--- config.mk ---
export PLATFORM = ihp-sg13g2
export DESIGN_NAME = operand_fetch
export DESIGN_NICKNAME = d
export VERILOG_FILES = /design/src/rtl/operand_fetch.sv
export SDC_FILE = /design/constraint.sdc
export NUM_CORES = 1
export LEC_CHECK = 0
export ABC_AREA = 1
export BUFFER_PORTS_ARGS = -buffer_cell sg13g2_buf_4
export CAP_MARGIN = 20
export CELL_PAD_IN_SITES_DETAIL_PLACEMENT = 1
export CELL_PAD_IN_SITES_GLOBAL_PLACEMENT = 1
export CORE_ASPECT_RATIO = 0.5
export CORE_MARGIN = 20
export CORE_UTILIZATION = 44
export CTS_CLUSTER_DIAMETER = 40
export DETAILED_ROUTE_END_ITERATION = 8
export GPL_ROUTABILITY_DRIVEN = 1
export PLACE_DENSITY = 0.81
export SYNTH_ARGS = -nofsm -noshare
export SYNTH_HDL_FRONTEND = slang
export SYNTH_SLANG_ARGS = --single-unit
--- constraint.sdc ---
create_clock -name clk -period 1.15 [get_ports clk]
set_input_delay 0.115 -clock clk [delete_from_list [all_inputs] [get_ports clk]]
set_output_delay 0.115 -clock clk [all_outputs]
set_load 0.01 [all_outputs]
--- src/rtl/operand_fetch.sv ---
// operand_fetch: issues regfile reads, forwards write-back data, presents rs1/rs2 operands; OPF_PERF_CNT_EN adds stall/bypass counters.
module operand_fetch #(
  parameter int XLEN  = 32,
  parameter int AW    = 5,
  parameter int TAG_W = 32
) (
  input  logic             clk,
  input  logic             rst_n,
  input  logic             in_valid,
  output logic             in_ready,
  input  logic [AW-1:0]    in_rs1,
  input  logic [AW-1:0]    in_rs2,
  input  logic [TAG_W-1:0] in_tag,
  output logic             rf_rd_en,
  output logic [AW-1:0]    rf_rs1_addr,
  output logic [AW-1:0]    rf_rs2_addr,
  input  logic [XLEN-1:0]  rf_rs1_data,
  input  logic [XLEN-1:0]  rf_rs2_data,
  input  logic             wb_en,
  input  logic [AW-1:0]    wb_addr,
  input  logic [XLEN-1:0]  wb_data,
  output logic             out_valid,
  input  logic             out_ready,
  output logic [XLEN-1:0]  out_rs1_val,
  output logic [XLEN-1:0]  out_rs2_val,
  output logic [TAG_W-1:0] out_tag
`ifdef OPF_PERF_CNT_EN
  ,
  output logic [31:0]      perf_stall_cnt,
  output logic [31:0]      perf_byp_cnt
`endif
);
  logic             s1_valid, s1_ovr1, s1_ovr2;
  logic [AW-1:0]    s1_rs1, s1_rs2, out_rs1, out_rs2;
  logic [TAG_W-1:0] s1_tag;
  logic [XLEN-1:0]  s1_od1, s1_od2, op1, op2;
  logic             out_adv, s1_adv, acc;
  logic             hit_in1, hit_in2, hit_s1, hit_s2, hit_o1, hit_o2;
  assign out_adv     = out_valid & out_ready;
  assign s1_adv      = s1_valid & (~out_valid | out_adv);
  assign in_ready    = ~s1_valid | s1_adv;
  assign acc         = in_valid & in_ready;
  assign rf_rd_en    = acc;
  assign rf_rs1_addr = in_rs1;
  assign rf_rs2_addr = in_rs2;
  // x0 never matches, so write-backs to it are never forwarded
  assign hit_in1 = wb_en && wb_addr == in_rs1  && in_rs1  != '0;
  assign hit_in2 = wb_en && wb_addr == in_rs2  && in_rs2  != '0;
  assign hit_s1  = wb_en && wb_addr == s1_rs1  && s1_rs1  != '0;
  assign hit_s2  = wb_en && wb_addr == s1_rs2  && s1_rs2  != '0;
  assign hit_o1  = wb_en && wb_addr == out_rs1 && out_rs1 != '0;
  assign hit_o2  = wb_en && wb_addr == out_rs2 && out_rs2 != '0;
  always_comb begin
    op1 = s1_rs1 == '0 ? '0 : hit_s1 ? wb_data : s1_ovr1 ? s1_od1 : rf_rs1_data;
    op2 = s1_rs2 == '0 ? '0 : hit_s2 ? wb_data : s1_ovr2 ? s1_od2 : rf_rs2_data;
  end
  always_ff @(posedge clk or negedge rst_n) begin
    if (!rst_n) begin
      s1_valid <= 1'b0;
      s1_rs1   <= '0;
      s1_rs2   <= '0;
      s1_tag   <= '0;
      s1_ovr1  <= 1'b0;
      s1_ovr2  <= 1'b0;
      s1_od1   <= '0;
      s1_od2   <= '0;
    end else if (acc) begin
      s1_valid <= 1'b1;
      s1_rs1   <= in_rs1;
      s1_rs2   <= in_rs2;
      s1_tag   <= in_tag;
      s1_ovr1  <= hit_in1;
      s1_ovr2  <= hit_in2;
      s1_od1   <= wb_data;
      s1_od2   <= wb_data;
    end else if (s1_adv) begin
      s1_valid <= 1'b0;
    end else if (s1_valid) begin
      if (hit_s1) begin
        s1_ovr1 <= 1'b1;
        s1_od1  <= wb_data;
      end
      if (hit_s2) begin
        s1_ovr2 <= 1'b1;
        s1_od2  <= wb_data;
      end
    end
  end
  // indices travel with the result so a stalled output can still pick up write-backs
  always_ff @(posedge clk or negedge rst_n) begin
    if (!rst_n) begin
      out_valid   <= 1'b0;
      out_rs1     <= '0;
      out_rs2     <= '0;
      out_rs1_val <= '0;
      out_rs2_val <= '0;
      out_tag     <= '0;
    end else if (s1_adv) begin
      out_valid   <= 1'b1;
      out_rs1     <= s1_rs1;
      out_rs2     <= s1_rs2;
      out_rs1_val <= op1;
      out_rs2_val <= op2;
      out_tag     <= s1_tag;
    end else if (out_adv) begin
      out_valid <= 1'b0;
    end else if (out_valid) begin
      if (hit_o1) out_rs1_val <= wb_data;
      if (hit_o2) out_rs2_val <= wb_data;
    end
  end
`ifdef OPF_PERF_CNT_EN
  logic byp;
  assign byp = hit_s1 | s1_ovr1 | hit_s2 | s1_ovr2;
  always_ff @(posedge clk or negedge rst_n) begin
    if (!rst_n) begin
      perf_stall_cnt <= '0;
      perf_byp_cnt   <= '0;
    end else begin
      if (in_valid & ~in_ready) perf_stall_cnt <= perf_stall_cnt + 32'd1;
      if (s1_adv & byp) perf_byp_cnt <= perf_byp_cnt + 32'd1;
    end
  end
`endif
endmodule

== After elaboration in Yosys (flattened, before gate mapping) ==
Cells that the tools add are included.
Storage, ports and cells
  register bits: 216
  input bits: 148
  output and inout bits: 109
Cells by class
  equal/unequal tests: 8
  mux-type cells: 34
  bitwise gates (word level): 7
  reductions and logical operators: 32
Operators with widths (number)
  two-way mux 32 bit: 22
  equality test 5 bit: 6
  nonzero test 5 bit: 6
  nonzero test 2 bit: 8
  logical AND 1 bit: 12
  two-way mux 1 bit: 12
  AND reduction 3 bit: 4
  zero test 5 bit: 2
  AND 1 bit: 3
  != test 2 x 1 -> 1 bit, second input constant: 1
  != test 2 bit, second input constant: 1
  NOT 1 bit: 2
  bitwise OR 1 bit: 2

== Longest topological paths before layout ==
Gate-level depths: netlist of run 1.
  depth after elaboration: 7
  gate-level depth with buffers: 14
  depth with buffers taken out: 11

== Least setup slack after synthesis of run 1 ==
OpenSTA, ideal clock, no wires.
  path kind: register -> register
  from: register out_valid
  to: register out_rs1_val[11]
  library setup time: 0.118 ns
  arrival time: 0.964 ns
  data required time: 1.032 ns
  slack: 0.069 ns
  cell stages (with the launch flop): 12
  buffers on the path: 2
  cells stage by stage: dfrbpq_1 > inv_1 > nor2_2 > nand3_1 > nor2_1 > nand3_1 > buf_8 > nand2_2 > buf_2 > nand2_1 > nor2_1 > nor2b_1
Between the ends
  word-level cells in the longest chain between the ends: 5
  elaborated cells on any way between the ends: 9
  classes of those cells: 1 x eq/ne; 1 x mux; 4 x bitwise; 3 x reduce/logical
Ends and longest elaborated chain
  start: declaration: line 22  | output logic out_valid,
  start signal: assignment: line 92  | out_valid <= 1'b0;
  start signal: assignment: line 99  | out_valid <= 1'b1;
  start signal: assignment: line 106  | out_valid <= 1'b0;
  AND 1 bit or NOT 1 bit (tied branches): line 39, 40
  bitwise OR 1 bit: line 40  | assign s1_adv = s1_valid & (~out_valid | out_adv);
  AND 1 bit: line 40
  != test 2 x 1 -> 1 bit (no source line) or nonzero test 2 bit (tied branches)
  AND reduction 3 bit (no source line)
  end signal: assignment: line 102  | out_rs1_val <= op1;
  end signal: assignment: line 108  | if (hit_o1) out_rs1_val <= wb_data;
  end: declaration: line 24  | output logic [XLEN-1:0] out_rs1_val,
Parallel ways exist; a longest one is shown, timed or not.
A chain may end at the register's enable or synchronous reset.

== Worst setup path after layout of run 1 ==
  from: register s1_rs2[0]
  to: register s1_od2[2]
Between the ends
  word-level cells in the longest chain between the ends: 5
  elaborated cells on any way between the ends: 6
  classes of those cells: 1 x eq/ne; 5 x reduce/logical
Ends and longest elaborated chain
  start: declaration: line 34  | logic [AW-1:0] s1_rs1, s1_rs2, out_rs1, out_rs2;
  start signal: assignment: line 70  | s1_rs2 <= in_rs2;
  equality test 5 bit: line 50  | assign hit_s2 = wb_en && wb_addr == s1_rs2 && s1_rs2 != '0;
  logical AND 1 bit: line 50
  logical AND 1 bit (*): line 50
  nonzero test 2 bit (no source line) (*)
  AND reduction 3 bit (no source line) (*)
  end signal: assignment: line 75  | s1_od2 <= wb_data;
  end signal: assignment: line 85  | s1_od2 <= wb_data;
  end: declaration: line 36  | logic [XLEN-1:0] s1_od1, s1_od2, op1, op2;
Mark *: on every way between the ends. The rest lies on a longest branch, timed or not.

==> reports/qor_table.md, run 1 <==
| Group | Quantity | Reported |
|:---|:---|:---|
| cts | TritonCTS sink count | 216 |
| critical path | Critical Path Start Type | flop |
| timing | Final setup fails | 164 |
| die | Die Footprint | 0.0685 mm2 |
| synth | Netlist cell types | 24 |
| drt | Routed vias | 12974 |
| synth | Most common flop cell mapped by yosys | sg13g2_dfrbpq_1 |
| global routing | Via count of the first global-routing pass | 12306 |
| drt | Avg WL per Cell | 41.5 um |
| synth | Basic-gate share of the synthesized area counting and, or, nand and nor cells | 0.292 |
| cts | TritonCTS clock tree | built |
| cts | Htree depth | 3 |
| layout | Share of final-layout standard cells stronger than drive strength 1 | 0.387 |
| critical path | Capturing instance or port of the critical path | s1_od2[2] |
| layout | Final layout net count | 2049 |
| synth | Fraction of synthesized area in multiplexers | 0.0530 |
| synth | Number of warnings reported in the yosys synthesis log | 1 |
| timing | Post-layout min period | 1.49 ns |
| synth | Dominant combinational cell family by area after synthesis | simple AND/OR/NAND/NOR gates |
| synth | Fraction of synthesized cell area in xor and xnor cells | 0.0103 |
| status | Violations in the final reports | setup timing |
| global routing | Pin count of the biggest net entering global routing | 9 |
| drt | Detailed-routing iteration count for the pre-antenna-repair pass | 5 |
| place | Cell area reported after detailed placement | 0.0268 mm2 |
| die | Die width | 351 um |
| timing | Headroom to the max-slew limit | 0.886 |
| cts | Num CTS Buffers | 46 |
| layout | Post-layout instance count excluding filler cells | 1925 |
| die | DIE HEIGHT | 195 um |
| timing | Final WS setup | -0.335 ns |
| synth | Leading cell type by number of instances after synthesis | sg13g2_nand2_1 |
| timing | Max Transition Viols Final | 0 |
| synth | Synth area leaders | sg13g2_dfrbpq_1 (50%), sg13g2_nand2_1 (14%), sg13g2_nor2b_1 (5.9%), sg13g2_mux2_1 (5.3%), sg13g2_o21ai_1 (4.5%) |
| power | IR drop worst, VDD | 0.0207 V |
| synth | Average footprint of a synthesized cell | 15.2 um2 |
| critical path | Cell count of the worst reg-to-reg path | 11 |
| synth | Yosys top cell area share | 0.499 |
| synth | Synth area leader | sg13g2_dfrbpq_1 |
| synth | Gate count after technology mapping | 1394 |
| timing | Post-route fraction of the period consumed by the critical path | 1.29 |
| critical path | End of the worst register-to-register path | s1_od2[2] |
| critical path | Biggest fanout along the worst timing path | 8 |
| cts | Worst-case clock buffer depth | 3 |
| synth | Nets in the synthesized netlist | 1542 |
| layout | FF/Latch Area | 0.0106 mm2 |
| synth | Yosys reg bits | 216 |
| synth | Compound-Gate Fraction of Synth Area | 0.0750 |
| cts | Clock root buffer | sg13g2_buf_16 |
| global routing | Initial antenna violation count | 0 |
| die | Row count | 40 |
| drt | Avg Vias per Cell | 6.74 |
| synth | Commonest cells in the synthesized netlist | sg13g2_nand2_1 (400), sg13g2_dfrbpq_1 (216), sg13g2_nor2b_1 (138), sg13g2_o21ai_1 (106), sg13g2_nor2_1 (89) |
| timing | Fin Clk Skew | 0.0126 ns |
| layout | Filler instances | 2847 |
| die | Tap cell instance count | 0 |
| critical path | Kind of end point of the critical path | flop |
| place | Number of port buffers | 256 |
| die | Placeable Area | 0.0469 mm2 |
| die | Initial standard-cell utilization of the core | 0.453 |
| die | Number of top-level design ports | 257 |
| synth | Synthesized area | 0.0212 mm2 |
| timing | Setup repair after global routing missed its margin | yes |
| layout | Number of inserted diodes | 0 |
| drt | Post-route DRC | 0 |
| critical path | Critical path origin | s1_rs2[0] |
| global routing | Sum of overflow across all layers after global routing | 0 |
| timing | Final count of hold timing violations | 0 |
| critical path | Origin of the critical flop-to-flop path | s1_rs2[0] |
| power | Leakage power | 1010 nW |
| global routing | Wire length of the first global-routing pass | 101 mm |
| run | Max-cap viol count | 0 |
| cts | Later-pin clock latency in the skew report | 0.28 ns |
| power | Power density relative to cell area | 915 mW/mm2 |
| place | HPWL after detailed placement | 47.4 mm |
| layout | Total area of multi-input combinational cells | 0.00988 mm2 |
| place | Number of cells in the design after placement | 1800 |
| critical path | Critical path class | flop to flop |
| layout | Post-route cell area | 0.0324 mm2 |
| timing | Max-fanout violation count | 0 |
| cts | Clock slew at reported path FFs | 0.03 ns |
| place | Placer Congestion | 0.509 |
| min path | Min-Delay Path Class | primary input to flop |
| status | Outcome | complete, but fails checks |
| critical path | Register-to-register setup slack | -0.34 ns |
| layout | Layout overhead on the synthesized area | 52.7% |
| synth | Sequential fraction of the synthesis area | 0.499 |
| drt | Number of routed nets with antenna violations | 0 |
| timing | FMAX | 673 MHz |
| critical path | Worst Path Arrival | 1.59 ns |
| global routing | GRT Total Usage | 0.128 |
| drt | Initial drt markers | 1182 |
| drt | Routed wire length | 79.8 mm |
| timing | Actual transition at the worst max-transition pin | 0.286 ns |
| critical path | Worst endpoint required time | 1.26 ns |
## cell usage in the layout, fill, tap and decap left out, drive strengths merged
master and count:
nand3 56, nand2b 35, dlygate4sd3 8, dfrbpq 216, nor3 1, o21ai 106
a21oi 67, inv 74, buf 611, mux2 62, a22oi 2, nor2b 138
nand3b 34, nor2 94, nand2 406, xnor2 8, xor2 7
## area by class of cell
class | instances | area share
sequential | 216 | 0.327
timing repair buffer | 561 | 0.275
clock inverter | 14 | 0.00319
clock buffer | 58 | 0.0785
inverter | 60 | 0.0113
multi-input combinational | 1016 | 0.305
## critical path, stage by stage (launching register included)
cell             delay, ns
sg13g2_dfrbpq_2       0.21
sg13g2_buf_8          0.09
sg13g2_nand2_2        0.04
sg13g2_nand3_1        0.12
sg13g2_nor2_2         0.13
sg13g2_nand2_2        0.15
sg13g2_nand2_2        0.06
sg13g2_nand2_2        0.09
sg13g2_buf_8          0.11
sg13g2_buf_16         0.08
sg13g2_buf_16         0.08
sg13g2_o21ai_1        0.18
## flip-flops by register name, summed over array words and instances (netlist names)
| register | cells |
|---|---|
| s1_ovr2 | 1 |
| out_rs2 | 5 |
| out_valid | 1 |
| s1_tag | 32 |
| s1_od1 | 32 |
| s1_valid | 1 |
| s1_rs2 | 5 |
| out_tag | 32 |
| out_rs1_val | 32 |
| s1_ovr1 | 1 |
| s1_od2 | 32 |
| out_rs2_val | 32 |
| s1_rs1 | 5 |
| out_rs1 | 5 |
## kinds of logic after synthesis
logic type                count (synthesis)
AOI/OAI and AO/OA                       175
muxes                                    62
DFF                                     216
buffers and inverters                   162
xor gates and xnor gates                 15
and+or+nand+nor                         764
## per-stage QoR
stage / total power, mW / util / setup WS, ns / hold slack, ns / setup TNS, ns
after floorplan: 15.0 / - / 0.0687 / 0.212 / 0
after global placement: 17.5 / 0.571 / -0.164 / 0.277 / -14.70
after detailed placement: 17.8 / 0.571 / -0.257 / 0.279 / -23.52
after CTS: 28.4 / 0.657 / -0.156 / 0.0000788 / -12.40
after global routing: 30.4 / 0.691 / -0.395 / -0.0143 / -41.52
final: 29.6 / 0.691 / -0.335 / 0.0281 / -30.54
## how the worst min path moves through the flow
stage	from	end	slack [ns]	depth (start not counted)
CTS	in_rs2[1]	s1_rs2[1]	0.00008	3
global placement	s1_od1[30]	s1_od1[30]	0.28	2
global route	in_rs1[1]	s1_rs1[1]	-0.01	3
floorplan	rst_n	out_rs1[0]	0.21	0
detailed placement	s1_od1[23]	s1_od1[23]	0.28	2
finish	in_rs1[1]	s1_rs1[1]	0.03	3
## metal layers
layer	routed length (um)	track usage	vias up
Metal1	-	-	5665
Metal2	43700	0.350	6468
Metal3	28700	0.173	835
Metal4	7350	0.00770	6
Metal5	13	0	-
## power by group
group,internal [mW],total (mW),switching (mW)
registers,12.1,12.8,0.780
clock network,7.14,10.3,3.19
logic,3.44,6.47,3.03
total,22.6,29.6,7.00
## timing repair
action / 4_1_cts / 5_1_grt
setup buffers: 25 / 27
setup endpoints to repair: 203 / 202
endpoints found under the hold margin: 6 / 2
gates resized for setup: 188 / 221
hold buffers: 6 / 2
pin swaps: 47 / 44
No activity file was read; power rests on OpenSTA's default activity.
==> run 2: changes to the inputs <==
==> constraint.sdc (replaced) <==
create_clock -name clk -period 1.5 [get_ports clk]
set_input_delay 0.15 -clock clk [delete_from_list [all_inputs] [get_ports clk]]
set_output_delay 0.15 -clock clk [all_outputs]
set_load 0.01 [all_outputs]
==> reports/qor_table.md, run 2 (synthesis gave the netlist of run 1 again) <==
| Group | Quantity | Reported |
|:---|:---|:---|
| status | Outcome | finished, final reports clean |
| layout | Most frequent standard cell in the layout excluding fill and tap cells | sg13g2_nand2_1 |
| power | Share of power burned in registers | 0.465 |
| die | DIE HEIGHT | 195 um |
| power | Power Internal | 16.5 mW |
| timing | Final WS setup | 0.101 ns |
| cts | Num CTS Buffers | 44 |
| drt | Routed wire length | 58.8 mm |
| layout | Filler instances | 3086 |
| power | Combinational share of power | 0.175 |
| layout | Layout overhead on the synthesized area | 32.9% |
| power | Clock group share of total power | 0.360 |
| layout | Commonest cells after routing, fill and taps aside | sg13g2_nand2_1 (399), sg13g2_buf_4 (271), sg13g2_dfrbpq_1 (216), sg13g2_nor2b_1 (138), sg13g2_buf_1 (111) |
| power | IR drop worst, VDD | 0.0190 V |
| critical path | Kind of end point of the critical path | flop |
| critical path | Critical path class | flop to flop |
| place | Pre-CTS setup slack | -0.0277 ns |
| timing | Final setup fails | 0 |
| timing | FMAX | 715 MHz |
| cts | Clock slew at reported path FFs | 0.03 ns |
| die | Die width | 351 um |
| place | Number of port buffers | 256 |
| critical path | Largest stage delay on the critical path | 0.19 ns |
| global routing | Pin count of the biggest net entering global routing | 9 |
| power | Net Sw Power | 4.46 mW |
| timing | Max Transition Viols Final | 0 |
| power | Power density relative to cell area | 742 mW/mm2 |
| cts | Later-pin clock latency in the skew report | 0.27 ns |
| critical path | Biggest fanout along the worst timing path | 8 |
| die | Row count | 40 |
| timing | Post-layout min period | 1.40 ns |
| critical path | Critical Path Start Type | flop |
| drt | Routed vias | 10643 |
| cts | Htree depth | 3 |
| layout | Final core utilization | 0.602 |
| die | Initial standard-cell utilization of the core | 0.453 |
| die | Number of top-level design ports | 257 |
| layout | Final layout net count | 1933 |
| global routing | Sum of overflow across all layers after global routing | 0 |
| global routing | Via count of the first global-routing pass | 11472 |
| layout | Share of final-layout standard cells stronger than drive strength 1 | 0.233 |
| min path | Min-Delay Path Class | primary input to flop |
| global routing | Wire length of the first global-routing pass | 88.2 mm |
| critical path | Worst endpoint required time | 1.64 ns |
| place | HPWL after detailed placement | 45.6 mm |
| timing | Final count of hold timing violations | 0 |
| timing | Sum Neg Setup Slack | 0 ns |
| drt | Post-route DRC | 0 |
| cts | TritonCTS sink count | 216 |
| critical path | Cell at the slowest stage of the critical path | sg13g2_dfrbpq_1 |
| timing | Headroom to the max-slew limit | 0.877 |
| drt | Avg WL per Cell | 32.5 um |
| die | Die Footprint | 0.0685 mm2 |
| place | Placer Congestion | 0.508 |
| power | Leakage power | 1210 nW |
| global routing | Initial antenna violation count | 0 |
| power | Net switching fraction of the power | 0.213 |
| global routing | GRT Total Usage | 0.110 |
| drt | Avg Vias per Cell | 5.89 |
| cts | TritonCTS clock tree | built |
| timing | Actual transition at the worst max-transition pin | 0.308 ns |
| power | Overall Power | 20.9 mW |
| drt | Detailed-routing iteration count for the pre-antenna-repair pass | 5 |
| critical path | CP cell instances | inv_1 -> nor2_2 -> inv_2 -> nand2_2 -> nor2_2 -> buf_1 -> buf_2 -> nand2_1 -> nor2b_1 -> nor2_1 -> nor2b_1 |
| timing | Max-fanout violation count | 0 |
| timing | Fin Clk Skew | 0.00835 ns |
| timing | Post-route fraction of the period consumed by the critical path | 0.933 |
| die | Tap cell instance count | 0 |
| run | Max-cap viol count | 0 |
| die | Placeable Area | 0.0469 mm2 |
| layout | Number of inserted diodes | 0 |
| critical path | Worst Path Arrival | 1.54 ns |
| cts | Worst-case clock buffer depth | 3 |
| cts | Clock root buffer | sg13g2_buf_16 |
| drt | Number of routed nets with antenna violations | 0 |
| drt | Initial drt markers | 503 |
-- run 2: cell count changes in the layout (fill, tap and decap cells not counted), moves of 37 or more --
| cell | delta |
|---|---|
| sg13g2_buf_16 | -37 |
| sg13g2_buf_8 | -66 |
| sg13g2_nand2_1 | +122 |
| sg13g2_nand2_2 | -122 |
| sg13g2_nor2_1 | +42 |
| sg13g2_nor2_2 | -42 |
-- run 2: power groups by stage --
stage | registers (mW) | clock network, mW | logic [mW]
3_5_place_dp | 9.77 | 0 | 3.59
3_3_place_gp | 9.73 | 0 | 3.47
6_report | 9.74 | 7.54 | 3.66
4_1_cts | 9.75 | 7.57 | 3.66
2_1_floorplan | 9.71 | 0 | 1.77
5_1_grt | 9.83 | 7.80 | 3.99
-- run 2: cell type report --
| type | instances | area, um2 | area share |
|---|---|---|---|
| Clock buffer | 57 | 2480 | 0.0878 |
| Clock inverter | 12 | 88.9 | 0.00315 |
| Inverter | 60 | 354 | 0.0125 |
| Multi-Input combinational cell | 1016 | 9140 | 0.324 |
| Sequential cell | 216 | 10600 | 0.375 |
| Timing Repair Buffer | 447 | 5580 | 0.198 |
-- run 2: layer usage --
layer	wire length, um	part of all wire	GRT usage	up-vias
Metal1	-	-	-	5420
Metal2	34700	0.59	0.295	5068
Metal3	23200	0.39	0.158	155
Metal4	969	0.016	0.00105	0
Metal5	0	0	0	-
-- run 2: worst max-delay path: cells and delay by family, from the launching register on --
kind	cells	cell delay, ns
buffers and inverters	4	0.44
DFF	1	0.19
and+or+nand+nor	7	0.64
-- run 2: final timing paths --
kind,from,end,slack (ns),cells past startpoint
max in group asynchronous,rst_n,out_rs1_val[28],0.81,4
min,in_rs1[1],s1_rs1[1],0.07,3
min reg2reg,s1_od1[30],s1_od1[30],0.29,2
max reg2reg,out_valid,out_rs2_val[30],0.10,11
min in group asynchronous,rst_n,s1_od1[31],0.29,3
max,out_valid,out_rs2_val[30],0.10,11
-- run 2: what timing repair did --
action	in CTS	in global routing
hold buffers	0	0
hold endpoints to repair	0	0
setup endpoints to repair	8	60
gates resized for setup	4	23
setup buffers	0	3
pin swaps	0	2
-- run 2: per-stage QoR --
stage | instances | area [um2] | hold slack, ns
2_1_floorplan | 1394 | 21200 | 0.247
3_3_place_gp | 1736 | 25600 | 0.275
3_5_place_dp | 1736 | 25600 | 0.278
4_1_cts | 1805 | 28100 | 0.0349
5_1_grt | 1808 | 28200 | 0.0372
6_report | 1808 | 28200 | 0.0673
==> run 3: changes to the inputs <==
--- a/config.mk
+++ b/config.mk
@@ -6,17 +6,19 @@
 export NUM_CORES = 1
 export LEC_CHECK = 0
 export ABC_AREA = 1
+export ABC_CLOCK_PERIOD_IN_PS = 1500
 export BUFFER_PORTS_ARGS = -buffer_cell sg13g2_buf_4
 export CAP_MARGIN = 20
 export CELL_PAD_IN_SITES_DETAIL_PLACEMENT = 1
 export CELL_PAD_IN_SITES_GLOBAL_PLACEMENT = 1
 export CORE_ASPECT_RATIO = 0.5
 export CORE_MARGIN = 20
-export CORE_UTILIZATION = 44
+export CORE_UTILIZATION = 35
 export CTS_CLUSTER_DIAMETER = 40
 export DETAILED_ROUTE_END_ITERATION = 8
 export GPL_ROUTABILITY_DRIVEN = 1
-export PLACE_DENSITY = 0.81
+export MAX_ROUTING_LAYER = Metal4
+export PLACE_DENSITY = 0.66
 export SYNTH_ARGS = -nofsm -noshare
 export SYNTH_HDL_FRONTEND = slang
 export SYNTH_SLANG_ARGS = --single-unit
==> reports/qor_table.md, run 3 (synthesis gave the netlist of run 1 again) <==
| Group | Quantity | Reported |
|:---|:---|:---|
| place | Number of cells in the design after placement | 1749 |
| timing | Final setup fails | 0 |
| timing | Post-route fraction of the period consumed by the critical path | 0.947 |
| place | HPWL after detailed placement | 46.1 mm |
| critical path | Register-to-register setup slack | 0.08 ns |
| layout | Post-route cell area | 0.0287 mm2 |
| layout | Final layout net count | 1967 |
| layout | Total area of multi-input combinational cells | 0.00915 mm2 |
| drt | Number of routed nets with antenna violations | 0 |
| die | Die Footprint | 0.0831 mm2 |
| power | Leakage power | 1970 nW |
| layout | FF/Latch Area | 0.0106 mm2 |
| timing | Setup repair after global routing missed its margin | yes |
| critical path | CP cell instances | inv_1 -> nor2_1 -> nor2_1 -> nand2_1 -> nor2_2 -> nand2_2 -> buf_2 -> buf_2 -> nand2_1 -> nor2b_1 -> nor2_1 -> nor2b_1 |
| cts | Worst-case clock buffer depth | 3 |
| timing | Final count of hold timing violations | 0 |
| layout | Commonest cells after routing, fill and taps aside | sg13g2_nand2_1 (397), sg13g2_buf_4 (268), sg13g2_dfrbpq_1 (215), sg13g2_nor2b_1 (138), sg13g2_buf_1 (136) |
| drt | Avg WL per Cell | 30.9 um |
| power | Combinational share of power | 0.170 |
| drt | Routed vias | 10426 |
| layout | Post-layout instance count excluding filler cells | 1840 |
| critical path | Kind of end point of the critical path | flop |
| critical path | Critical Path Start Type | flop |
| status | Outcome | finished, final reports clean |
| layout | Filler instances | 3984 |
| layout | Layout overhead on the synthesized area | 35.1% |
| layout | Number of inserted diodes | 0 |
| die | Die width | 388 um |
| power | Share of power burned in registers | 0.461 |
| die | Tap cell instance count | 0 |
| run | Max-cap viol count | 0 |
| cts | Clock slew at reported path FFs | 0.02 ns |
| layout | Share of final-layout standard cells stronger than drive strength 1 | 0.226 |
| critical path | Worst endpoint required time | 1.64 ns |
| cts | Num CTS Buffers | 45 |
| place | Placer Congestion | 0.583 |
| critical path | Cell at the slowest stage of the critical path | sg13g2_dfrbpq_1 |
| power | Overall Power | 21.1 mW |
| drt | Routed wire length | 56.8 mm |
| place | Number of port buffers | 256 |
| power | Net switching fraction of the power | 0.208 |
| die | Number of top-level design ports | 257 |
| critical path | Biggest fanout along the worst timing path | 8 |
| global routing | Sum of overflow across all layers after global routing | 0 |
| drt | Initial drt markers | 351 |
| die | Row count | 45 |
| cts | TritonCTS sink count | 216 |
| timing | Fin Clk Skew | 0.0123 ns |
| power | IR drop worst, VDD | 0.0277 V |
| global routing | GRT Total Usage | 0.121 |
| global routing | Pin count of the biggest net entering global routing | 9 |
| power | Net Sw Power | 4.39 mW |
| cts | Later-pin clock latency in the skew report | 0.28 ns |
| timing | Max-fanout violation count | 0 |
| power | Power density relative to cell area | 735 mW/mm2 |
| drt | Detailed-routing iteration count for the pre-antenna-repair pass | 4 |
| power | Power Internal | 16.7 mW |
| layout | Most frequent standard cell in the layout excluding fill and tap cells | sg13g2_nand2_1 |
| critical path | Critical path class | flop to flop |
| timing | Max Transition Viols Final | 0 |
| global routing | Wire length of the first global-routing pass | 85.3 mm |
| timing | Actual transition at the worst max-transition pin | 0.250 ns |
| die | DIE HEIGHT | 214 um |
| cts | Clock root buffer | sg13g2_buf_16 |
| critical path | Crit path max-delay family | simple AND/OR/NAND/NOR gates |
| global routing | Via count of the first global-routing pass | 11640 |
| timing | FMAX | 704 MHz |
| place | Cell area reported after detailed placement | 0.0256 mm2 |
| cts | TritonCTS clock tree | built |
| critical path | WP buf/inv | 3 |
| timing | Headroom to the max-slew limit | 0.900 |
| drt | Avg Vias per Cell | 5.67 |
| drt | Post-route DRC | 0 |
| power | Clock group share of total power | 0.369 |
| die | Initial standard-cell utilization of the core | 0.359 |
| global routing | Initial antenna violation count | 0 |
| critical path | Most frequent CP cell | sg13g2_nor2_1 |
| critical path | Worst Path Arrival | 1.57 ns |
| critical path | Largest stage delay on the critical path | 0.18 ns |
| die | Placeable Area | 0.0592 mm2 |
| timing | Post-layout min period | 1.42 ns |
| cts | Htree depth | 3 |
| min path | Min-Delay Path Class | primary input to flop |
[run 3: worst register-to-register path, stage delays in order (launching register included)]
cell and delay (ns):
sg13g2_dfrbpq_1 0.18, sg13g2_inv_1 0.10, sg13g2_nor2_1 0.05, sg13g2_nor2_1 0.07, sg13g2_nand2_1 0.07, sg13g2_nor2_2 0.12, sg13g2_nand2_2 0.09, sg13g2_buf_2 0.12
sg13g2_buf_2 0.14, sg13g2_nand2_1 0.06, sg13g2_nor2b_1 0.14, sg13g2_nor2_1 0.07, sg13g2_nor2b_1 0.08
[run 3: power groups by stage]
stage | combinational [mW] | clock (mW) | sequential [mW]
2_1_floorplan | 1.77 | 0 | 9.71
3_3_place_gp | 3.49 | 0 | 9.75
3_5_place_dp | 3.57 | 0 | 9.78
4_1_cts | 3.60 | 7.82 | 9.73
5_1_grt | 3.96 | 8.09 | 9.82
6_report | 3.59 | 7.77 | 9.72
[run 3: final cells by class]
cell class / count / share of cell area
flip-flops and latches: 216 / 0.369
multi-input cells: 1016 / 0.319
repair buffers: 480 / 0.207
clock buffers: 59 / 0.0895
inverters: 60 / 0.0123
clock inverters: 9 / 0.00278
[run 3: timing repair]
action                                 CTS  global route
setup endpoints to repair               11            33
hold buffers                             5            15
endpoints found under the hold margin    5            15
resized for setup                        4            18
setup buffers                            1             3
pin swaps                                1             1
[run 3: stage by stage]
step                setup WS (ns)  hold slack (ns)  setup TNS [ns]   util
global route              -0.0230         -0.00692         -0.0492  0.485
floorplan                   0.412            0.247               0      -
CTS                       0.00343          0.00191               0  0.479
global placement           -0.148            0.277          -0.388  0.433
finish                     0.0788           0.0619               0  0.485
detailed placement         -0.146            0.280          -0.563  0.433
[run 3: worst paths after layout]
kind / start / to / depth (start not counted)
min reg2reg: s1_od1[10] / s1_od1[10] / 2
min in group asynchronous: rst_n / s1_od2[17] / 1
max reg2reg: s1_rs2[4] / out_rs2_val[29] / 12
min: in_rs2[4] / s1_rs2[4] / 3
max in group asynchronous: rst_n / out_rs1_val[27] / 3
max: s1_rs2[4] / out_rs2_val[29] / 12
[run 3: metal layers]
| metal | wire length (um) | track usage | part of all wire |
|---|---|---|---|
| Metal2 | 33700 | 0.230 | 0.59 |
| Metal3 | 22500 | 0.131 | 0.40 |
| Metal4 | 661 | 0 | 0.012 |
| Metal5 | 0 | - | 0 |
